The PDK used here is IHP SG13G2 with a modified .lib file: the timing, capacitance and power values were changed, while the .lef, .gds and wire RC files are unchanged. All results below are for the modified .lib, and differ from what the original PDK gives.

`src/rtl/center_pkg.sv`:
```
// Shared types and constants for the centre filter and its per-axis EMA.
// Latency: n/a (declarations only).
// Backpressure: n/a.
package center_pkg;

    localparam int X_DEFAULT = 360;
    localparam int Y_DEFAULT = 240;
    localparam int COORD_W   = 10;
    localparam int VEL_W     = 11;
    localparam int PIXCNT_W  = 20;

    typedef enum logic [1:0] {
        IDLE,
        WAIT,
        SAMPLE,
        UPDATE
    } state_t;

endpackage

```
`src/rtl/ema_axis.sv`:
```
// One axis of the target smoother: acquire, EMA step with clamp, optional deadband.
// Latency: smooth/vel register one cycle after enable.
// Backpressure: none; enable is a single-cycle strobe and is always accepted.
module ema_axis
    import center_pkg::*;
#(
    parameter int                 SHIFT     = 2,
    parameter int                 DEADBAND  = 2,
    parameter logic [COORD_W-1:0] RESET_VAL = COORD_W'(X_DEFAULT)
) (
    input  logic                      clk,
    input  logic                      reset,
    input  logic [COORD_W-1:0]        raw,
    input  logic                      load,
    input  logic                      step,
    input  logic                      enable,
    input  logic                      deadband,
    output logic [COORD_W-1:0]        smooth,
    output logic signed [VEL_W-1:0]   vel
);

    // Two guard bits keep the signed difference and the sum exact.
    localparam int DW = COORD_W + 2;

    logic signed [DW-1:0] diff;
    logic signed [DW-1:0] stepVal;
    logic signed [DW-1:0] sum;
    logic        [DW-1:0] absDiff;
    logic        [COORD_W-1:0] smoothNext;
    logic                 inBand;

    // EMA candidate: arithmetic shift floors toward -inf, then clamp to the coordinate range
    always_comb begin
        diff    = $signed({2'b00, raw}) - $signed({2'b00, smooth});
        stepVal = diff >>> SHIFT;
        sum     = $signed({2'b00, smooth}) + stepVal;
        absDiff = diff[DW-1] ? DW'(-diff) : DW'(diff);
        inBand  = deadband && (absDiff <= DW'(DEADBAND));
        if (sum[DW-1]) begin
            smoothNext = '0;
        end else if (sum[DW-2:COORD_W] != '0) begin
            smoothNext = '1;
        end else begin
            smoothNext = sum[COORD_W-1:0];
        end
    end

    // Commit on the sample strobe: acquisition loads raw, tracking steps, a miss only zeroes velocity
    always_ff @(posedge clk) begin
        if (reset) begin
            smooth <= RESET_VAL;
            vel    <= '0;
        end else if (enable) begin
            if (load) begin
                smooth <= raw;
                vel    <= '0;
            end else if (step && !inBand) begin
                smooth <= smoothNext;
                vel    <= $signed({1'b0, smoothNext}) - $signed({1'b0, smooth});
            end else begin
                vel    <= '0;
            end
        end
    end

endmodule

```
`src/rtl/center_filter.sv`:
```
// Temporal filter on the colour centre-of-mass: EMA position, velocity, lost/valid tracking.
// Latency: frame start at T -> centre sampled at T+DIV_LATENCY+1, outputs and updated at T+DIV_LATENCY+2.
// Backpressure: none; streaming input, a new frame start during the divider wait drops the old frame.
// Optional deadband on small steps: define CENTER_FILTER_DEADBAND_EN.
module center_filter
    import center_pkg::*;
#(
    parameter int DIV_LATENCY = 40,
    parameter int SHIFT       = 2,
    parameter int MIN_PIXELS  = 64,
    parameter int LOST_FRAMES = 4,
    parameter int DEADBAND    = 2
) (
    input  logic                     clk,
    input  logic                     reset,
    input  logic [10:0]              x,
    input  logic [9:0]               y,
    input  logic                     included,
    input  logic [COORD_W-1:0]       xCenter,
    input  logic [COORD_W-1:0]       yCenter,
    output logic [COORD_W-1:0]       xSmooth,
    output logic [COORD_W-1:0]       ySmooth,
    output logic signed [VEL_W-1:0]  xVel,
    output logic signed [VEL_W-1:0]  yVel,
    output logic                     valid,
    output logic                     lost,
    output logic                     updated
);

    localparam int WAIT_W = (DIV_LATENCY > 1) ? $clog2(DIV_LATENCY) : 1;
    localparam int MISS_W = $clog2(LOST_FRAMES + 1);

    state_t              state;
    state_t              nextState;
    logic                prevZero;
    logic                atOrigin;
    logic                frameStart;
    logic [PIXCNT_W-1:0] pixCnt;
    logic [PIXCNT_W-1:0] pixLatch;
    logic [WAIT_W-1:0]   waitCnt;
    logic [MISS_W-1:0]   missCnt;
    logic [MISS_W-1:0]   missNext;
    logic                sampleEn;
    logic                hit;
    logic                dbEn;

`ifdef CENTER_FILTER_DEADBAND_EN
    assign dbEn = 1'b1;
`else
    assign dbEn = 1'b0;
`endif

    assign atOrigin   = (x == '0) && (y == '0);
    assign frameStart = atOrigin && !prevZero;
    assign hit        = pixLatch >= PIXCNT_W'(MIN_PIXELS);
    assign missNext   = (missCnt == MISS_W'(LOST_FRAMES)) ? missCnt : missCnt + 1'b1;

    // Remember last cycle's origin so a held origin yields one frame start
    always_ff @(posedge clk) begin
        if (reset) prevZero <= 1'b0;
        else       prevZero <= atOrigin;
    end

    // Count qualifying pixels per frame; snapshot the finished frame's count at each frame start
    always_ff @(posedge clk) begin
        if (reset) begin
            pixCnt   <= '0;
            pixLatch <= '0;
        end else if (frameStart) begin
            pixLatch <= pixCnt;
            pixCnt   <= {{(PIXCNT_W-1){1'b0}}, included};
        end else if (included && pixCnt != '1) begin
            pixCnt   <= pixCnt + 1'b1;
        end
    end

    // Divider settle timer: restarts on every frame start, counts down to zero and parks there
    always_ff @(posedge clk) begin
        if (reset)                 waitCnt <= '0;
        else if (frameStart)       waitCnt <= WAIT_W'(DIV_LATENCY - 1);
        else if (waitCnt != '0)    waitCnt <= waitCnt - 1'b1;
    end

    // State register
    always_ff @(posedge clk) begin
        if (reset) state <= IDLE;
        else       state <= nextState;
    end

    // Next state; a nonzero timer in UPDATE means a frame start arrived during SAMPLE
    always_comb begin
        nextState = state;
        case (state)
            IDLE:    if (frameStart) nextState = WAIT;
            WAIT:    if (!frameStart && waitCnt == '0) nextState = SAMPLE;
            SAMPLE:  nextState = UPDATE;
            UPDATE:  nextState = (frameStart || waitCnt != '0) ? WAIT : IDLE;
            default: nextState = IDLE;
        endcase
    end

    // Output decode: results are committed in SAMPLE so they become visible with the UPDATE pulse
    always_comb begin
        sampleEn = (state == SAMPLE);
        updated  = (state == UPDATE);
    end

    // Hit/miss bookkeeping: a hit re-arms tracking, enough consecutive misses declare the target lost
    always_ff @(posedge clk) begin
        if (reset) begin
            missCnt <= '0;
            valid   <= 1'b0;
            lost    <= 1'b1;
        end else if (sampleEn) begin
            if (hit) begin
                missCnt <= '0;
                valid   <= 1'b1;
                lost    <= 1'b0;
            end else begin
                missCnt <= missNext;
                if (missNext == MISS_W'(LOST_FRAMES)) begin
                    valid <= 1'b0;
                    lost  <= 1'b1;
                end
            end
        end
    end

    ema_axis #(
        .SHIFT     (SHIFT),
        .DEADBAND  (DEADBAND),
        .RESET_VAL (COORD_W'(X_DEFAULT))
    ) u_xAxis (
        .clk      (clk),
        .reset    (reset),
        .raw      (xCenter),
        .load     (hit && !valid),
        .step     (hit && valid),
        .enable   (sampleEn),
        .deadband (dbEn),
        .smooth   (xSmooth),
        .vel      (xVel)
    );

    ema_axis #(
        .SHIFT     (SHIFT),
        .DEADBAND  (DEADBAND),
        .RESET_VAL (COORD_W'(Y_DEFAULT))
    ) u_yAxis (
        .clk      (clk),
        .reset    (reset),
        .raw      (yCenter),
        .load     (hit && !valid),
        .step     (hit && valid),
        .enable   (sampleEn),
        .deadband (dbEn),
        .smooth   (ySmooth),
        .vel      (yVel)
    );

endmodule

```
`config.mk`:
```
export PLATFORM = ihp-sg13g2
export DESIGN_NAME = center_filter
export DESIGN_NICKNAME = d
export VERILOG_FILES = /design/src/rtl/center_pkg.sv /design/src/rtl/ema_axis.sv /design/src/rtl/center_filter.sv
export SDC_FILE = /design/constraint.sdc
export NUM_CORES = 1
export LEC_CHECK = 0
export ABC_AREA = 1
export BUFFER_PORTS_ARGS = -buffer_cell sg13g2_buf_2
export CAP_MARGIN = 20
export CORE_MARGIN = 20
export CORE_UTILIZATION = 62
export DETAILED_ROUTE_END_ITERATION = 12
export GPL_ROUTABILITY_DRIVEN = 1
export GPL_TIMING_DRIVEN = 0
export LIB_FILES = /design/modified/sg13g2_stdcell_typ_1p20V_25C.lib
export PLACE_DENSITY_LB_ADDON = 0.05
export SLEW_MARGIN = 20
export SYNTH_ARGS = -nofsm -noshare
export SYNTH_HDL_FRONTEND = slang
export SYNTH_SLANG_ARGS = --single-unit
```
`constraint.sdc`:
```
create_clock -name clk -period 6.2 [get_ports clk]
set_input_delay 0.31 -clock clk [delete_from_list [all_inputs] [get_ports clk]]
set_output_delay 0.31 -clock clk [all_outputs]
set_load 0.01 [all_outputs]
```
`ihp-sg13g2_excerpts/config.mk`:
```
# Excerpt of ihp-sg13g2/config.mk
# The design's config.mk overrides what is set with ?=.
export DONT_USE_CELLS += \
sg13g2_lgcp_1 \
sg13g2_sighold \
sg13g2_slgcp_1 \
sg13g2_dfrbp_2
export IO_PLACER_V ?= Metal2
export IO_PLACER_H ?= Metal3
export CORE_MARGIN ?= 17.5
export PLACE_DENSITY ?= 0.65
export MIN_ROUTING_LAYER    ?= Metal2
export MAX_ROUTING_LAYER    ?= Metal5
```
`ihp-sg13g2_excerpts/tech.lef`:
```
# Excerpt of ihp-sg13g2/lef/sg13g2_tech.lef
LAYER Metal1
  TYPE ROUTING ;
  DIRECTION HORIZONTAL ;
  PITCH 0.42 ;
  WIDTH 0.16 ;
END Metal1
LAYER Metal2
  TYPE ROUTING ;
  DIRECTION VERTICAL ;
  PITCH 0.48 ;
  WIDTH 0.20 ;
END Metal2
LAYER Metal3
  TYPE ROUTING ;
  DIRECTION HORIZONTAL ;
  PITCH 0.42 ;
  WIDTH 0.20 ;
END Metal3
LAYER Metal4
  TYPE ROUTING ;
  DIRECTION VERTICAL ;
  PITCH 0.48 ;
  WIDTH 0.20 ;
END Metal4
LAYER Metal5
  TYPE ROUTING ;
  DIRECTION HORIZONTAL ;
  PITCH 0.42 ;
  WIDTH 0.20 ;
END Metal5
# Excerpt of ihp-sg13g2/lef/sg13g2_stdcell.lef
SITE CoreSite
  CLASS CORE ;
  SIZE 0.48 BY 3.78 ;
END CoreSite
```
`ihp-sg13g2_excerpts/setRC.tcl`:
```
# Excerpt of ihp-sg13g2/setRC.tcl
# Resistance in kohm and capacitance in pF, per um of wire. Final timing uses extracted values instead.
set_layer_rc -layer Metal2 -resistance 2.53519E-03 -capacitance 1.69121E-04
set_layer_rc -layer Metal3 -resistance 1.54329E-03 -capacitance 1.82832E-04
set_layer_rc -layer Metal4 -resistance 6.31424E-04 -capacitance 1.66454E-04
set_layer_rc -layer Metal5 -resistance 6.84051E-04 -capacitance 8.57431E-05
set_wire_rc -signal -resistance 2.07259E-03 -capacitance 1.73072E-04
set_wire_rc -clock -resistance 2.48603E-03 -capacitance 1.44812E-04
```
`ihp-sg13g2_excerpts/modified/cells.lib`:
```
/* modified .lib: these are not the original PDK's values */
/* Excerpt of the modified library that the flow read. Cells: for some kinds of gate, the type with
   the most instances after synthesis of run 1. It also covers part of the worst setup path after
   synthesis of run 1. Delay tables are given for some arcs of that path, cut to the rows and
   columns near its slews and loads. Of an arc's conditions, only those that set its delay on the
   path are kept. The other tables are samples, cut to their first index points. Other cells,
   attributes and tables are omitted. */
/* /design/modified/sg13g2_stdcell_typ_1p20V_25C.lib (modified) */
library (sg13g2_stdcell_typ_1p20V_25C) {
  delay_model : table_lookup;
  capacitive_load_unit (1,pf);
  leakage_power_unit : "1pW";
  time_unit : "1ns";
  voltage_unit : "1V";
  nom_voltage : 1.2;
  power_lut_template (POWER_7x7ds1) {
    variable_1 : input_transition_time;
    variable_2 : total_output_net_capacitance;
  }
  lu_table_template (TIMING_DELAY_7x7ds1) {
    variable_1 : input_net_transition;
    variable_2 : total_output_net_capacitance;
  }
  power_lut_template (passive_POWER_7x1ds1) {
    variable_1 : input_transition_time;
  }
  cell (sg13g2_a21oi_1) {
    area : 9.072;
    cell_leakage_power : 98.4502;
    pin (Y) {
      direction : "output";
      function : "!((A1*A2)+B1)";
      timing () {
        related_pin : "A1";
        timing_sense : negative_unate;
        timing_type : combinational;
        cell_rise (TIMING_DELAY_7x7ds1) {
          index_1 ("0.0186, 0.0966");
          index_2 ("0.001, 0.0234, 0.039");
          values ( \
            "0.064267, 0.244823, 0.368168", \
            "0.0995275, 0.289292, 0.413218" \
          );
        }
      }
    }
    pin (A1) {
      direction : "input";
      capacitance : 0.00331531;
    }
    pin (A2) {
      direction : "input";
      capacitance : 0.00335444;
    }
    pin (B1) {
      direction : "input";
      capacitance : 0.00316612;
    }
  }
  cell (sg13g2_and3_1) {
    area : 12.7008;
    cell_leakage_power : 93.8637;
    pin (X) {
      direction : "output";
      function : "(A*B*C)";
      timing () {
        related_pin : "A";
        timing_sense : positive_unate;
        timing_type : combinational;
        cell_rise (TIMING_DELAY_7x7ds1) {
          index_1 ("0.0186, 0.0966, 0.174");
          index_2 ("0.001, 0.0234, 0.039");
          values ( \
            "0.145639, 0.268123, 0.339343", \
            "0.197154, 0.320465, 0.392152", \
            "0.234655, 0.360453, 0.432175" \
          );
        }
      }
    }
    pin (A) {
      direction : "input";
      capacitance : 0.00215536;
    }
    pin (B) {
      direction : "input";
      capacitance : 0.00213725;
    }
    pin (C) {
      direction : "input";
      capacitance : 0.00214411;
    }
  }
  cell (sg13g2_buf_1) {
    area : 7.2576;
    cell_leakage_power : 67.2934;
    pin (X) {
      direction : "output";
      function : "A";
      timing () {
        related_pin : "A";
        timing_sense : positive_unate;
        timing_type : combinational;
        cell_rise (TIMING_DELAY_7x7ds1) {
          index_1 ("0.0186, 0.0966");
          index_2 ("0.001, 0.0234, 0.039");
          values ( \
            "0.0730603, 0.169513, 0.23357", \
            "0.121972, 0.219365, 0.283526" \
          );
        }
      }
    }
    pin (A) {
      direction : "input";
      capacitance : 0.00217285;
    }
  }
  cell (sg13g2_dfrbpq_1) {
    area : 48.9888;
    cell_leakage_power : 342.046;
    pin (Q) {
      direction : "output";
      function : "IQ";
      timing () {
        related_pin : "CLK";
        timing_sense : non_unate;
        timing_type : rising_edge;
        cell_rise (TIMING_DELAY_7x7ds1) {
          index_1 ("0.0186, 0.0966");
          index_2 ("0.0234, 0.039");
          values ( \
            "0.367783, 0.439688", \
            "0.431105, 0.503202" \
          );
        }
      }
    }
    pin (CLK) {
      direction : "input";
      capacitance : 0.00282507;
      internal_power () {
        rise_power (passive_POWER_7x1ds1) {
          index_1 ("0.0186, 0.0966");
          values ( \
            "0.0128143, 0.0123662" \
          );
        }
      }
    }
    pin (D) {
      direction : "input";
      capacitance : 0.00144801;
    }
    pin (RESET_B) {
      direction : "input";
      capacitance : 0.00518839;
    }
    ff (IQ,IQN) {
      clear : "RESET_B'";
      clocked_on : "CLK";
      next_state : "D";
    }
  }
  cell (sg13g2_inv_1) {
    area : 5.4432;
    cell_leakage_power : 39.062;
    pin (Y) {
      direction : "output";
      function : "!(A)";
      timing () {
        related_pin : "A";
        timing_sense : negative_unate;
        timing_type : combinational;
        cell_rise (TIMING_DELAY_7x7ds1) {
          index_1 ("0.0186, 0.0966");
          index_2 ("0.001, 0.0234");
          values ( \
            "0.0199478, 0.08235", \
            "0.0386384, 0.123558" \
          );
        }
      }
    }
    pin (A) {
      direction : "input";
      capacitance : 0.0029248;
    }
  }
  cell (sg13g2_nand2_1) {
    area : 7.2576;
    cell_leakage_power : 53.6221;
    pin (Y) {
      direction : "output";
      function : "!(A*B)";
    }
    pin (A) {
      direction : "input";
      capacitance : 0.00349198;
    }
    pin (B) {
      direction : "input";
      capacitance : 0.00360353;
    }
  }
  cell (sg13g2_nand2_2) {
    area : 10.8864;
    pin (Y) {
      direction : "output";
      function : "!(A*B)";
      timing () {
        related_pin : "A";
        timing_sense : negative_unate;
        timing_type : combinational;
        cell_rise (TIMING_DELAY_7x7ds1) {
          index_1 ("0.0966, 0.174");
          index_2 ("0.001, 0.0468");
          values ( \
            "0.062355, 0.206963", \
            "0.0766781, 0.260741" \
          );
        }
      }
    }
    pin (A) {
      direction : "input";
      capacitance : 0.00676586;
    }
    pin (B) {
      direction : "input";
      capacitance : 0.00691289;
    }
  }
  cell (sg13g2_nor2_1) {
    area : 7.2576;
    cell_leakage_power : 47.2664;
    pin (Y) {
      direction : "output";
      function : "!(A+B)";
      internal_power () {
        related_pin : "B";
        rise_power (POWER_7x7ds1) {
          index_1 ("0.0186, 0.0966, 0.174");
          index_2 ("0.001, 0.0234");
          values ( \
            "0.00234026, 0.00277798", \
            "0.00225287, 0.00251261", \
            "0.00241431, 0.00248944" \
          );
        }
      }
    }
    pin (A) {
      direction : "input";
      capacitance : 0.00331434;
    }
    pin (B) {
      direction : "input";
      capacitance : 0.00318178;
    }
  }
  cell (sg13g2_nor2_2) {
    area : 10.8864;
    pin (Y) {
      direction : "output";
      function : "!(A+B)";
      timing () {
        related_pin : "B";
        timing_sense : negative_unate;
        timing_type : combinational;
        cell_fall (TIMING_DELAY_7x7ds1) {
          index_1 ("0.0186, 0.0966, 0.174, 0.3294");
          index_2 ("0.001, 0.0234");
          values ( \
            "0.0258818, 0.0623696", \
            "0.0506096, 0.114035", \
            "0.0636422, 0.147852", \
            "0.0793572, 0.196964" \
          );
        }
      }
    }
    pin (A) {
      direction : "input";
      capacitance : 0.00632562;
    }
    pin (B) {
      direction : "input";
      capacitance : 0.00610871;
    }
  }
  cell (sg13g2_o21ai_1) {
    area : 9.072;
    cell_leakage_power : 77.2504;
    pin (Y) {
      direction : "output";
      function : "!((A1+A2)*B1)";
      timing () {
        related_pin : "A2";
        timing_sense : negative_unate;
        timing_type : combinational;
        cell_rise (TIMING_DELAY_7x7ds1) {
          index_1 ("0.0186, 0.0966");
          index_2 ("0.001, 0.0234, 0.039");
          values ( \
            "0.0719351, 0.266128, 0.398195", \
            "0.108114, 0.30995, 0.442451" \
          );
        }
      }
      timing () {
        related_pin : "B1";
        timing_sense : negative_unate;
        timing_type : combinational;
        when : "(!A1 * A2)";
        cell_fall (TIMING_DELAY_7x7ds1) {
          index_1 ("0.0186, 0.0966, 0.174");
          index_2 ("0.001, 0.0234, 0.039");
          values ( \
            "0.037555, 0.154268, 0.233313", \
            "0.063122, 0.202833, 0.283067", \
            "0.0766985, 0.244349, 0.330026" \
          );
        }
      }
      internal_power () {
        related_pin : "B1";
        rise_power (POWER_7x7ds1) {
          index_1 ("0.0186, 0.0966");
          index_2 ("0.001, 0.0234");
          values ( \
            "0.00191602, 0.00249704", \
            "0.0017425, 0.00223001" \
          );
        }
      }
    }
    pin (A1) {
      direction : "input";
      capacitance : 0.00384357;
    }
    pin (A2) {
      direction : "input";
      capacitance : 0.00380828;
    }
    pin (B1) {
      direction : "input";
      capacitance : 0.00365898;
    }
  }
  cell (sg13g2_or2_2) {
    area : 10.8864;
    cell_leakage_power : 166.438;
    pin (X) {
      direction : "output";
      function : "(A+B)";
      timing () {
        related_pin : "A";
        timing_sense : positive_unate;
        timing_type : combinational;
        cell_rise (TIMING_DELAY_7x7ds1) {
          index_1 ("0.0186, 0.0966");
          index_2 ("0.001, 0.0468, 0.078");
          values ( \
            "0.103195, 0.21419, 0.281854", \
            "0.167589, 0.279775, 0.347412" \
          );
        }
      }
    }
    pin (A) {
      direction : "input";
      capacitance : 0.00265258;
    }
    pin (B) {
      direction : "input";
      capacitance : 0.00246632;
    }
  }
  cell (sg13g2_tiehi) {
    area : 7.2576;
    cell_leakage_power : 51.0982;
    pin (L_HI) {
      direction : "output";
      function : "1";
    }
  }
  cell (sg13g2_xnor2_1) {
    area : 14.5152;
    cell_leakage_power : 181.133;
    pin (Y) {
      direction : "output";
      function : "!(A^B)";
      timing () {
        related_pin : "A";
        timing_sense : non_unate;
        timing_type : combinational;
        cell_fall (TIMING_DELAY_7x7ds1) {
          index_1 ("0.174, 0.3294");
          index_2 ("0.001, 0.0234, 0.039");
          values ( \
            "0.170776, 0.378084, 0.498799", \
            "0.216952, 0.472008, 0.606533" \
          );
        }
      }
    }
    pin (A) {
      direction : "input";
      capacitance : 0.00505961;
    }
    pin (B) {
      direction : "input";
      capacitance : 0.00457948;
    }
  }
}
```
The following results are with the modified .lib, not the original.
-- After elaboration in Yosys (flattened, before gate mapping)
Index checks and enable logic that the tools add are counted.
- register bits: 96
- latch bits: 0
- bits in writable memories: 0
- ROM bits: 0
- output and inout bits: 45
- logic and storage cells: 81
- memories: 0
- add/subtract/negate cells: 9
- multiply operators: 0
- div/mod/pow operators: 0
- $lt $le $gt $ge: 1
- equal/unequal tests: 8
- shift-type cells: 0
- muxes and demuxes: 26
- bitwise operators: 0
- reductions and logical operators: 23
- operator list (kind ; number):
    $mux 10 ; 8
    $mux 11 ; 4
    $sub 10x10->11 ; 4
    $add 11x9->12 ; 2
    $add 20x1->20 const B ; 1
    $ge 20x7->1 const B ; 1
    $ne 20x20->1 const B ; 1
    $mux 6 ; 2
    $logic_not 11->1 ; 1
    $logic_not 10->1 ; 1
    $pmux 2 s4 ; 1
    $reduce_bool 2->1 ; 4
    $mux 1 ; 7
    $eq 3x3->1 const B ; 2
    $logic_and 1x1->1 ; 6
    $logic_not 6->1 ; 1
    $mux 3 ; 2
    $reduce_and 2->1 ; 3
    $reduce_bool 6->1 ; 1
    $sub 6x1->6 const B ; 1
    $eq 2x2->1 const B ; 2
    $mux 2 ; 2
    $ne 2x2->1 const B ; 2
    $add 3x1->3 const B ; 1
    5 further kinds ; 7

-- Depth between registers and ports, before layout
Gate-level depths: netlist of run 1.
- depth in word-level cells: 7
- mapped depth: 26
- mapped depth without buffers: 26

-- Cells and area by module
From an unflattened synthesis of run 1, not the netlist that was laid out.
- cell total of the unflattened synthesis: 893
- area total of the unflattened synthesis: 11186.9 um^2
- by module, submodules not included (module ; instances ; cells an instance ; area each (um^2) ; sequential area each (um^2)):
    center_filter ; 1 ; 316 ; 4612.1 ; 2351.5
    ema_axis at u_yAxis ; 1 ; 295 ; 3340.0 ; 930.8
    ema_axis at u_xAxis ; 1 ; 282 ; 3234.8 ; 930.8

-- Worst setup path after synthesis of run 1
OpenSTA, ideal clock, no wires.
- path type: register to register
- start: register u_yAxis.smooth[2]
- end: register u_yAxis.smooth[9]
- setup time: 0.210 ns
- arrival: 2.653 ns
- data required time: 5.990 ns
- setup slack: 3.337 ns
- stages on the path, launching flop included: 21
- path buffers: 0
- period minus slack after synthesis: 2.863 ns
- cell sequence: dfrbpq_1 xnor2_1 nor2_2 nor2_2 nor2b_2 nor2_2 xnor2_1 nand2_2 o21ai_1 nor2_2 nor3_2 nor2_2 nor2_2 o21ai_1 nor2_2 nor2_2 nor2_2 nor2b_2 nor2b_2 nor2_2 nor2_2
- longest elaborated chain between the ends: 6
- ends and longest elaborated chain (item ; line ; source):
    start: declaration ; ema_axis.sv:18 ; output logic [COORD_W-1:0] smooth,
    start signal: assignment ; ema_axis.sv:55 ; smooth <= raw;
    start signal: assignment ; ema_axis.sv:58 ; smooth <= smoothNext;
    $sub 10x10->11 ; ema_axis.sv:34 ; diff = $signed({2'b00, raw}) - $signed({2'b00, smooth});
    $add 11x9->12 * ; ema_axis.sv:36 ; sum = $signed({2'b00, smooth}) + stepVal;
    $mux 10 ; ema_axis.sv:41 ; end else if (sum[DW-2:COORD_W] != '0) begin
    $mux 10 * ; ema_axis.sv:39 ; if (sum[DW-1]) begin
    $mux 10 * ; ema_axis.sv:57 ; end else if (step && !inBand) begin
    $mux 10 * ; ema_axis.sv:54 ; if (load) begin
Mark *: on every way between the ends. The rest lies on a longest branch, timed or not. The select of a mux whose other input is x is not followed.
A chain may end at the register's enable or synchronous reset.

-- Worst setup path after layout of run 1
- start: register state[1]
- end: register u_xAxis.vel[4]
- longest elaborated chain between the ends: 1
- ends and longest elaborated chain (item ; line ; source):
    start: declaration ; center_filter.sv:33 ; state_t state;
    start signal: assignment ; center_filter.sv:87 ; else state <= nextState;
    $eq 2x2->1 ; center_filter.sv:104 ; sampleEn = (state == SAMPLE);
    end signal: assignment ; ema_axis.sv:59 ; vel <= $signed({1'b0, smoothNext}) - $signed({1'b0, smooth});
    end: declaration ; ema_axis.sv:19 ; output logic signed [VEL_W-1:0] vel
Every way passes these cells.

-- The excerpt's cells in the synthesized netlist of run 1
- cells by type (cell ; number ; total area (um^2)):
    nor2_1 ; 181 ; 1313.6
    inv_1 ; 88 ; 479.0
    dfrbpq_1 ; 86 ; 4213.0
    o21ai_1 ; 72 ; 653.2
    a21oi_1 ; 39 ; 353.8
    nor2_2 ; 32 ; 348.4
    buf_1 ; 22 ; 159.7
    xnor2_1 ; 14 ; 203.2
    nand2_1 ; 11 ; 79.8
    nand2_2 ; 3 ; 32.7
    and3_1 ; 1 ; 12.7
    or2_2 ; 1 ; 10.9
    tiehi ; 1 ; 7.3
    other types (17) ; 196 ; 2136.6
    total ; 747 ; 10003.9

-- Slew, load and delay along the worst setup path after synthesis of run 1
OpenSTA, ideal clock, no wires.
- path type: register to register
- launch clock arrival: 0.0000 ns
- arc by arc (cell ; arc ; transitions ; input transition (ns) ; load (pF) ; arc delay (ns) ; arrival at the output (ns)):
    dfrbpq_1 ; CLK->Q ; rise->rise ; 0.0000 ; 0.0318 ; 0.3914 ; 0.3914
    xnor2_1 ; A->Y ; rise->fall ; 0.2270 ; 0.0115 ; 0.2912 ; 0.6825
    nor2_2 ; A->Y ; fall->rise ; 0.1896 ; 0.0095 ; 0.1436 ; 0.8261
    nor2_2 ; B->Y ; rise->fall ; 0.0985 ; 0.0060 ; 0.0652 ; 0.8914
    nor2b_2 ; A->Y ; fall->rise ; 0.0571 ; 0.0256 ; 0.1544 ; 1.0457
    nor2_2 ; B->Y ; rise->fall ; 0.1644 ; 0.0136 ; 0.1080 ; 1.1537
    xnor2_1 ; B->Y ; fall->fall ; 0.0960 ; 0.0099 ; 0.2509 ; 1.4046
    nand2_2 ; A->Y ; fall->rise ; 0.1568 ; 0.0063 ; 0.0936 ; 1.4982
    o21ai_1 ; B1->Y ; rise->fall ; 0.0848 ; 0.0111 ; 0.1204 ; 1.6186
    nor2_2 ; B->Y ; fall->rise ; 0.1222 ; 0.0095 ; 0.1158 ; 1.7344
    nor3_2 ; C->Y ; rise->fall ; 0.0968 ; 0.0060 ; 0.0679 ; 1.8024
    nor2_2 ; B->Y ; fall->rise ; 0.0728 ; 0.0149 ; 0.1224 ; 1.9248
    nor2_2 ; B->Y ; rise->fall ; 0.1125 ; 0.0036 ; 0.0611 ; 1.9859
    o21ai_1 ; A2->Y ; fall->rise ; 0.0396 ; 0.0110 ; 0.1690 ; 2.1549
    nor2_2 ; B->Y ; rise->fall ; 0.1779 ; 0.0090 ; 0.0945 ; 2.2494
    nor2_2 ; B->Y ; fall->rise ; 0.0659 ; 0.0095 ; 0.0951 ; 2.3445
    nor2_2 ; B->Y ; rise->fall ; 0.0846 ; 0.0060 ; 0.0601 ; 2.4046
    nor2b_2 ; A->Y ; fall->rise ; 0.0767 ; 0.0064 ; 0.0829 ; 2.4875
    nor2b_2 ; A->Y ; rise->fall ; 0.0717 ; 0.0060 ; 0.0540 ; 2.5414
    nor2_2 ; B->Y ; fall->rise ; 0.0371 ; 0.0063 ; 0.0691 ; 2.6105
    nor2_2 ; B->Y ; rise->fall ; 0.0679 ; 0.0015 ; 0.0426 ; 2.6531
- arrival: 2.6531 ns
- data required time: 5.9901 ns
- setup slack: 3.3369 ns

The following results are with the modified .lib, not the original.
==> results of run 1 <==
## worst min path at each step
| stage | startpoint | end | slack [ns] | depth (start not counted) |
|---|---|---|---|---|
| 4_1_cts | included | pixCnt[0] | 0.09 | 3 |
| 3_5_place_dp | pixCnt[12] | pixCnt[12] | 0.49 | 2 |
| 6_report | included | pixCnt[0] | 0.10 | 3 |
| 3_3_place_gp | pixCnt[19] | pixCnt[19] | 0.46 | 2 |
| 2_1_floorplan | pixCnt[19] | pixCnt[19] | 0.44 | 2 |
| 5_1_grt | included | pixCnt[0] | 0.08 | 3 |
## registers in the layout, summed over array words and instances (netlist names)
name / count
pixCnt: 20
pixLatch: 14
u_xAxis.smooth: 10
u_yAxis.smooth: 10
u_xAxis.vel: 9
u_yAxis.vel: 9
waitCnt: 6
missCnt: 3
state: 2
lost: 1
prevZero: 1
valid: 1
## cell type report
cell class	instances	share of cell area [%]
Multi-Input combinational cell	536	41.15
Timing Repair Buffer	110	7.952
Clock inverter	10	0.4527
Inverter	96	4.527
Sequential cell	86	35.04
Tie cell	86	5.191
Clock buffer	17	3.259
Buffer	28	2.429
## layer usage
layer | global-route usage, % | part of all wire (%)
Metal2 | 27.79 | 55
Metal3 | 14.15 | 39
Metal4 | 0 | 5.3
Metal5 | 0 | 0
## synthesized netlist by cell type
| master | count | share of area, % |
|---|---|---|
| nor3_2 | 11 | 1.8 |
| and2_1 | 1 | 0.091 |
| buf_1 | 22 | 1.6 |
| inv_4 | 2 | 0.22 |
| nand2_1 | 11 | 0.80 |
| and3_1 | 1 | 0.13 |
| inv_1 | 88 | 4.8 |
| nor2b_2 | 20 | 2.5 |
| tiehi | 1 | 0.073 |
| xor2_1 | 10 | 1.5 |
| nor4_1 | 10 | 1.1 |
| a21oi_1 | 39 | 3.5 |
| nor2_1 | 181 | 13 |
| dfrbpq_1 | 86 | 42 |
| nand3_1 | 6 | 0.54 |
| or2_1 | 1 | 0.091 |
| inv_2 | 6 | 0.44 |
| o21ai_1 | 72 | 6.5 |
| nor2b_1 | 30 | 2.7 |
| nand2_2 | 3 | 0.33 |
| nor2_2 | 32 | 3.5 |
| dlygate4sd2_1 | 1 | 0.15 |
| nand4_1 | 4 | 0.44 |
| nor3_1 | 65 | 5.9 |
| a22oi_1 | 19 | 2.1 |
| or2_2 | 1 | 0.11 |
| xnor2_1 | 14 | 2.0 |
| a21oi_2 | 2 | 0.29 |
| buf_8 | 5 | 1.2 |
| a21o_1 | 3 | 0.38 |
## power by group through the flow
stage / combinational [mW] / clock, mW / sequential (mW)
3_5_place_dp: 0.140 / 0 / 0.903
3_3_place_gp: 0.133 / 0 / 0.902
6_report: 0.142 / 0.402 / 0.888
2_1_floorplan: 0.107 / 0 / 0.901
4_1_cts: 0.140 / 0.406 / 0.887
5_1_grt: 0.158 / 0.431 / 0.887
## cells by family after synthesis
family          count (synthesis)
other cells                     1
flops                          86
compound gates                135
buf+inv                       124
xor+xnor                       24
simple gates                  377
## stage by stage
step,instance area [sq um],utilization [%],worst slack (ns)
finish,12020,78.44,2.680
global route,12020,78.44,2.405
detailed placement,11580,75.53,2.812
CTS,12020,78.44,2.744
floorplan,10620,-,3.337
global placement,11410,74.44,3.078
## worst reg2reg max path, stage by stage, from the launching register on
cell      delay [ns]
dfrbpq_1        0.36
inv_1           0.10
nor2_1          0.15
inv_1           0.15
nor2_1          0.41
inv_1           0.21
buf_1           0.35
nor2b_1         0.13
buf_1           0.19
buf_1           0.36
buf_1           0.27
buf_1           0.34
a22oi_1         0.18
nor2_1          0.12
==> results.yml, run 1 <==
status:
  status: "finished, violations left"
  failed_checks: "max-fanout violations"
yosys:
  synthXorXnorAreaFrac_pct: 3.482
  ys_seq_area_share_pct: 42.11
  netlist_instances: 747
  ys_types: 30
  ys.warnings.count: 1
  synth-seq-cells: 86
  muxShareOfSynthArea_pct: 0
  synth_comb_area_leader: "simple AND/OR/NAND/NOR gates"
  synthSimpleGateAreaFrac_pct: 33.17
  synth.avg_cell_area_sq_um: 13.39
  synth_compound_area_share_pct: 12.80
  syn-cell-area_sq_um: 10000
sta:
  worst_hold_slack_ns: 0.1017
  final.setup.tns_ns: 0
  slew-limit-headroom_pct: 82.05
  finalHoldViolCount: 0
  drv_fanout: 1
  fmax_mhz: 284.1
  rsz0062_at_grt: "no"
  period_needed_ns: 3.520
  slew_viol_final: 0
  fin_skew_ns: 0.008291
  setup_viol: 0
  finalCritPeriodShare_pct: 56.78
  tightestPinTransition_ns: 0.4502
worst_setup_path:
  cp-end-kind: "register"
  path_class: "reg -> reg"
  timing.rr.end: "u_xAxis.vel[4]"
  crit_cells: 13
  crit_family: "buffers and inverters"
  r2r_cells: 13
  rr_startpoint: "state[1]"
  endpoint: "u_xAxis.vel[4]"
  start_kind: "register"
  path_cells: "inv_1, nor2_1, inv_1, nor2_1, inv_1, buf_1, nor2b_1, buf_1, buf_1, buf_1, buf_1, a22oi_1, nor2_1"
  crit_fanout: 8
  cp_common_cell: "buf_1"
  critPathBufInv: 8
  cp-startpoint: "state[1]"
  arrival_ns: 3.81
  rrSetupSlack_ns: 2.68
  cp_slowest_stage_delay_ns: 0.41
  critPathSlowestCell: "nor2_1"
  crit_required_ns: 6.49
placement:
  hpwl_microns: 17010
  finalWeightedCongestion: 0.5092
  post-place-cells: 942
  portBuffers: 87
clock_tree:
  ctsHoldBuffers: 0
  cts_resized: 0
  clkLatencyLatePin_ns: 0.52
  cts.sinks: 86
  cts_tree: "done"
  numCtsBuffers: 17
  clk_pin_slew_worst_paths_ns: 0.06
  cts.path.max_buffers: 2
  cts_root_buf: "buf_4"
  cts_max_level: 4
  cts_setup_buffers: 0
power:
  p_seq_share_pct: 62.0
  p_leak_nw: 205.9
  switching_power_uw: 239.9
  switching_share_pct: 16.76
  power_mw: 1.431
  p_comb_share_pct: 9.9
  clockPowerShare_pct: 28.1
  p_per_area_nw_per_um2: 119.0
  vdd_drop_max_mv: 8.089
  intPower_mw: 1.191
floorplanning:
  io_pins: 89
  die_h_microns: 167.0
  core_sq_um: 15330
  start_util_pct: 65.27
  tap_cells: 0
  die-width_microns: 167.0
  dieArea_sq_um: 27900
  row_count: 32
route:
  route.layer.metal2.wl_microns: 11540
  vias: 5450
  vias_per_cell: 5.624
  metal4_length_microns: 1116
  dr_wl_metal3_microns: 8207
  drt_iter0_markers: 304
  wire_per_inst_microns: 21.53
  drc: 0
  routed_wl_microns: 20860
  first_pass_iters: 4
  ant_nets: 0
final_layout:
  fin_nets: 1005
  fillers: 686
  instances_no_fill: 969
  multi_input_area_sq_um: 4948
  layout_commonest_cell: "nor2_1"
  regArea_sq_um: 4213
  antenna_cells: 0
  syn_to_final_growth_pct: 20.18
  drive_gt1_share_pct: 19.20
  layout_common_cells: "nor2_1, inv_1, buf_2"
global_routing:
  grt_max_degree: 17
  grt_pass1_wl_microns: 33210
  grt_pass1_vias: 5181
  antenna_found_initial: 0
  overflow: 0
  grt_use_total_pct: 10.07
worst_hold_path:
  worstHoldPathType: "in -> reg"
run:
  max-cap-violations: 0
No activity file was read; power rests on OpenSTA's default activity.
==> run 2, diff against run 1 <==
--- a/config.mk
+++ b/config.mk
@@ -5,11 +5,11 @@
 export SDC_FILE = /design/constraint.sdc
 export NUM_CORES = 1
 export LEC_CHECK = 0
-export ABC_AREA = 1
+export ABC_AREA = 0
 export BUFFER_PORTS_ARGS = -buffer_cell sg13g2_buf_2
 export CAP_MARGIN = 20
 export CORE_MARGIN = 20
-export CORE_UTILIZATION = 62
+export CORE_UTILIZATION = 54
 export DETAILED_ROUTE_END_ITERATION = 12
 export GPL_ROUTABILITY_DRIVEN = 1
 export GPL_TIMING_DRIVEN = 0
==> constraint.sdc (replaced) <==
create_clock -name clk -period 3 [get_ports clk]
set_input_delay 0.15 -clock clk [delete_from_list [all_inputs] [get_ports clk]]
set_output_delay 0.15 -clock clk [all_outputs]
set_load 0.01 [all_outputs]
The following results are with the modified .lib, not the original.
==> run 2 against run 1 <==
Against the previous run:
- the run ends with max-fanout violations, negative setup slack unresolved
- clock-buffer cell count rose by 5
- flip-flop and latch count is the same
- global-route usage increased by 0.92 points
- worst setup slack worse by 3.9 ns
- fmax fell by 17%
- synthesized area up 17%
- routed wire length is 39% higher
- worst hold slack worse by 0.068 ns
- largest cell class unchanged
==> results.yml, run 2 <==
status:
  status: "finished, violations left"
  failed_checks: "max-fanout violations, negative setup slack"
clock_tree:
  cts_root_buf: "buf_8"
  cts.path.max_buffers: 2
  numCtsBuffers: 17
  cts_max_level: 4
  clkLatencyLatePin_ns: 0.46
  cts.sinks: 86
  clk_pin_slew_worst_paths_ns: 0.05
  cts_tree: "done"
yosys:
  synth_area_leaders: "dfrbpq_1, nor2_1, xnor2_1, a21oi_1, nand2_1"
  synth_top_area_share_pct: 35.95
  synth-seq-cells: 86
  ys_seq_area_share_pct: 35.95
  syn-cell-area_sq_um: 11720
  synth.avg_cell_area_sq_um: 13.69
  yosys.area.top_type: "dfrbpq_1"
  ys.warnings.count: 1
  ys.flop_type: "dfrbpq_1"
  synth.most_common_cell: "nor2_1"
  netlist_instances: 856
  netlist_top_cells_count: "nor2_1, dfrbpq_1, nand2_1"
  ys_types: 40
sta:
  finalCritPeriodShare_pct: 142.2
  final.setup.tns_ns: -11.02
  period_needed_ns: 4.265
  worst_hold_slack_ns: 0.03360
  slew-limit-headroom_pct: 76.81
  fmax_mhz: 234.5
  setup_ws_ns: -1.265
  setup_viol: 22
  rsz0062_at_grt: "yes"
  tightestPinTransition_ns: 0.5815
  drv_fanout: 1
  finalHoldViolCount: 0
  fin_skew_ns: 0.005245
  slew_viol_final: 0
route:
  highest_layer: "Metal5"
  ant_nets: 0
  wire_per_inst_microns: 24.05
  routed_wl_microns: 29010
  dr_wl_metal3_microns: 11960
  drt_iter0_markers: 508
  first_pass_iters: 5
  drc: 0
  route.layer.metal2.wl_microns: 14980
  metal4_length_microns: 2042
  vias_per_cell: 5.978
  vias: 7209
global_routing:
  grt_use_total_pct: 10.99
  grt_pass1_wl_microns: 45430
  grt_pass1_vias: 6966
  overflow: 0
  antenna_found_initial: 0
  grt_max_degree: 17
run:
  max-cap-violations: 0
floorplanning:
  tap_cells: 0
  die_h_microns: 187.3
  start_util_pct: 55.56
  core_sq_um: 21100
  die-width_microns: 187.3
  row_count: 38
  io_pins: 89
  dieArea_sq_um: 35090
placement:
  finalWeightedCongestion: 0.5668
  portBuffers: 76
  post-place-cells: 1049
  dpl_worst_slack_ns: -1.655
  hpwl_microns: 20380
  placed_area_sq_um: 13340
final_layout:
  top_regs: "pixCnt x20, pixLatch x14"
  syn_to_final_growth_pct: 30.76
  largest_register: "pixCnt"
  largest_register_ffs: 20
  layout_common_cells: "buf_1, buf_2, nor2_1"
  fin_nets: 1237
  drive_gt1_share_pct: 17.16
  instances_no_fill: 1206
  antenna_cells: 0
  finish.utilization_pct: 72.64
  design_area_sq_um: 15330
  layout_commonest_cell: "buf_1"
worst_setup_path:
  arrival_ns: 4.49
  path_cells: "buf_8, nor2b_2, o21ai_1, nand4_1, buf_2, buf_1, a221oi_1, or4_2, a22oi_1, buf_1, buf_1, buf_2, o21ai_1, nand3_1, a221oi_1, nor3_2, mux2_1, o21ai_1"
  start_kind: "register"
  timing.rr.end: "u_yAxis.smooth[8]"
  cp-end-kind: "register"
  rrSetupSlack_ns: -1.26
  crit_fanout: 6
  critPathSlowestCell: "a221oi_1"
  rr_startpoint: "u_yAxis.smooth[1]"
  path_class: "reg -> reg"
  r2r_cells: 18
  crit_required_ns: 3.23
  cp_slowest_stage_delay_ns: 0.36
worst_hold_path:
  worstHoldPathType: "in -> reg"
  min_from: "y[8]"
  min_to: "prevZero"
  holdPathStages: 3
power:
  p_per_area_nw_per_um2: 238.0
  p_leak_nw: 353.0
  power_mw: 3.648
  vdd_drop_max_mv: 15.75
## run 2: worst max-delay path: cells and delay by family, from the launching register on
kind / cells / cell delay, ns
compound gates: 6 / 1.46
simple gates: 5 / 1.14
buf+inv: 6 / 0.87
flops: 1 / 0.34
mux: 1 / 0.23
## run 2: area by class of cell
cell class | instances | area [sq um]
multi-input cells | 647 | 6626
fillers | 1060 | 5772
flip-flops and latches | 86 | 4235
repair buffers | 247 | 2116
clock buffers | 22 | 785.6
plain buffers | 62 | 627.8
tie cells | 86 | 624.2
inverters | 46 | 257.6
clock inverters | 10 | 54.43
## run 2: kinds of logic after synthesis
logic type,count (synthesis),synth area share [%]
muxes,5,0.7896
buffers and inverters,122,8.716
xor gates and xnor gates,64,7.927
AOI/OAI and AO/OA,206,18.29
other,1,0.06193
and+or+nand+nor,372,28.27
DFF,86,35.95
## run 2: worst max path at each step
| stage | start | end | slack, ns | cells past startpoint |
|---|---|---|---|---|
| 2_1_floorplan | u_yAxis.smooth[1] | u_yAxis.smooth[7] | -0.67 | 13 |
| 3_3_place_gp | u_yAxis.smooth[0] | u_yAxis.smooth[7] | -1.29 | 13 |
| 3_5_place_dp | u_yAxis.smooth[2] | u_yAxis.smooth[7] | -1.66 | 14 |
| 4_1_cts | u_yAxis.smooth[2] | u_yAxis.smooth[7] | -0.96 | 15 |
| 5_1_grt | u_yAxis.smooth[2] | u_yAxis.smooth[8] | -1.47 | 18 |
| 6_report | u_yAxis.smooth[1] | u_yAxis.smooth[8] | -1.26 | 18 |
## run 2: report_power, final
group / switching [mW] / internal (mW) / total, mW
combinational: 0.207 / 0.173 / 0.380
sequential: 0.0124 / 1.82 / 1.83
clock: 0.390 / 1.04 / 1.43
## run 2: per-layer routing
layer,vias to the layer above,track usage [%]
Metal1,3626,-
Metal4,4,0.6557
Metal5,-,0
Metal3,302,16.23
Metal2,3277,28.60
## run 2: what timing repair did
item                                   CTS  global route
resized for setup                       49            37
endpoints found under the hold margin    2             0
hold buffers                             1             0
pin swaps                               68            66
setup buffers                          125            49
setup endpoints to repair               44            40
==> run 3, diff against run 2 <==
--- a/config.mk
+++ b/config.mk
@@ -9,7 +9,7 @@
 export BUFFER_PORTS_ARGS = -buffer_cell sg13g2_buf_2
 export CAP_MARGIN = 20
 export CORE_MARGIN = 20
-export CORE_UTILIZATION = 54
+export CORE_UTILIZATION = 55
 export DETAILED_ROUTE_END_ITERATION = 12
 export GPL_ROUTABILITY_DRIVEN = 1
 export GPL_TIMING_DRIVEN = 0
@@ -18,4 +18,5 @@
 export SLEW_MARGIN = 20
 export SYNTH_ARGS = -nofsm -noshare
 export SYNTH_HDL_FRONTEND = slang
+export SYNTH_HIERARCHICAL = 1
 export SYNTH_SLANG_ARGS = --single-unit
The following results are with the modified .lib, not the original.
==> run 3 against run 2 <==
Against the previous run:
- the flow still finishes with violations (max-fanout violations, negative setup slack)
- worst setup slack improved by 0.50 ns
- synthesized area rose by 15%
- combinational power rose by 24%
- final cell count rose by 15%
- sequential share of layout area fell by 3.1 points
- cell area rose by 13%
- flip-flop and latch count did not move
- critical path type unchanged
- largest cell class unchanged
- largest power group unchanged
==> results.yml, run 3 <==
status:
  status: "finished, violations left"
  failed_checks: "max-fanout violations, negative setup slack"
power:
  p_per_area_nw_per_um2: 215.6
  vdd_drop_max_mv: 4.483
  power_mw: 3.718
  p_leak_nw: 389.3
final_layout:
  layout_common_cells: "buf_1, buf_2, nor2_1"
  fin_nets: 1422
  fillers: 1184
  drive_gt1_share_pct: 17.61
  largest_register_ffs: 20
  top_regs: "pixCnt x20, pixLatch x14"
  antenna_cells: 0
  multi_input_area_sq_um: 8433
  largest_register: "pixCnt"
  design_area_sq_um: 17250
  regArea_sq_um: 4224
  finish.utilization_pct: 72.90
  syn_to_final_growth_pct: 27.68
  layout_commonest_cell: "buf_1"
yosys:
  ys.warnings.count: 5
  synth.avg_cell_area_sq_um: 13.03
  syn-cell-area_sq_um: 13510
  synth-seq-cells: 86
  ys_types: 45
  yosys.area.top_type: "dfrbpq_1"
  synth_area_leaders: "dfrbpq_1, nor2_1, a21oi_1, o21ai_1, nand2_1"
  synth.most_common_cell: "nor2_1"
  synth_top_area_share_pct: 31.19
  netlist_top_cells_count: "nor2_1, nand2_1, dfrbpq_1"
  ys.flop_type: "dfrbpq_1"
  ys_seq_area_share_pct: 31.19
  netlist_instances: 1037
worst_setup_path:
  critPathBufInv: 4
  arrival_ns: 4.00
  cp-end-kind: "register"
  crit_family: "compound AO/OA/AOI/OAI gates"
  crit_fanout: 8
  cp_slowest_stage_delay_ns: 0.35
  critPathSlowestCell: "xnor2_1"
  rrSetupSlack_ns: -0.76
  start_kind: "register"
  path_cells: "buf_4, buf_8, nand2b_1, nand2b_1, or3_2, a221oi_1, buf_1, nor3_2, a221oi_1, buf_2, nand3_1, a21o_1, nand3_1, xnor2_1, a21o_1, a22oi_1"
  path_class: "reg -> reg"
  crit_required_ns: 3.24
floorplanning:
  tap_cells: 0
  core_sq_um: 23660
  start_util_pct: 57.09
  row_count: 40
  die_h_microns: 196.7
  dieArea_sq_um: 38700
  die-width_microns: 196.7
  io_pins: 89
global_routing:
  grt_use_total_pct: 11.04
  grt_pass1_wl_microns: 50930
  grt_pass1_vias: 8245
  overflow: 0
  grt_max_degree: 17
  antenna_found_initial: 0
route:
  dr_wl_metal3_microns: 14440
  drt_iter0_markers: 561
  drc: 0
  vias_per_cell: 6.165
  routed_wl_microns: 33060
  first_pass_iters: 6
  ant_nets: 0
  metal4_length_microns: 1879
  wire_per_inst_microns: 23.77
  route.layer.metal2.wl_microns: 16700
  vias: 8576
clock_tree:
  cts.sinks: 86
  clkLatencyLatePin_ns: 0.46
  cts_max_level: 4
  numCtsBuffers: 17
  cts_tree: "done"
  clk_pin_slew_worst_paths_ns: 0.05
  cts_root_buf: "buf_8"
  cts.path.max_buffers: 2
sta:
  setup_ws_ns: -0.7613
  finalHoldViolCount: 0
  fin_skew_ns: 0.008983
  slew-limit-headroom_pct: 76.92
  finalCritPeriodShare_pct: 125.4
  period_needed_ns: 3.761
  drv_fanout: 1
  final.setup.tns_ns: -8.402
  setup_viol: 17
  rsz0062_at_grt: "yes"
  slew_viol_final: 0
  tightestPinTransition_ns: 0.5786
  fmax_mhz: 265.9
worst_hold_path:
  worstHoldPathType: "in -> reg"
placement:
  dpl_worst_slack_ns: -1.214
  portBuffers: 83
  finalWeightedCongestion: 0.5594
  placed_area_sq_um: 15210
  hpwl_microns: 24250
run:
  max-cap-violations: 0
[run 3: where the power goes]
group	internal, mW	switching (mW)
Sequential	1.80	0.00861
Clock	1.04	0.395
Combinational	0.205	0.265
Total	3.05	0.669
[run 3: worst paths after layout]
path | from | end | cells past startpoint
worst min-delay path | reset | u_xAxis/smooth[5] | 3
worst min register to register | u_xAxis/vel[3] | u_xAxis/vel[3] | 2
worst max register to register | u_xAxis/smooth[3] | u_xAxis/smooth[6] | 16
worst max-delay path | u_xAxis/smooth[3] | u_xAxis/smooth[6] | 16
[run 3: timing repair]
action / CTS / global route
endpoints found under the hold margin: 2 / 0
resized for setup: 44 / 33
hold buffers: 3 / 0
setup endpoints to repair: 30 / 32
pin swaps: 67 / 54
setup buffers: 113 / 27
[run 3: cell families after synthesis]
group | synth area share (%)
XOR/XNOR | 5.158
AND/OR/NAND/NOR | 35.02
other | 0.2149
multiplexers | 1.760
buffers and inverters | 7.737
flip-flops | 31.19
AO/OA/AOI/OAI | 18.92
[run 3: worst min-delay path, stage by stage]
cell and delay (ns):
buf_2 0.14, inv_2 0.10, o21ai_1 0.08
[run 3: per-stage QoR]
step | cells | hold WS (ns)
after floorplan | 1122 | 0.3028
after global placement | 1205 | 0.4649
after detailed placement | 1245 | 0.4722
after CTS | 1376 | 0.03638
after global routing | 1391 | 0.05771
final | 1391 | 0.06431
[run 3: cell type report]
class                      instances  area share, %
clock inverter                    10         0.3156
sequential                        86          24.49
buffer                            56          3.819
inverter                          55          1.767
tie                               89          3.745
multi-input combinational        832          48.90
timing repair buffer             241          12.41
clock buffer                      22          4.555
[run 3: metal layers]
layer   up-vias  part of all wire (%)  track usage [%]
Metal1     4312                     -                -
Metal2     3893                    51            27.39
Metal3      364                    44            17.68
Metal4        7                   5.7           0.1944
Metal5        -                  0.13                0
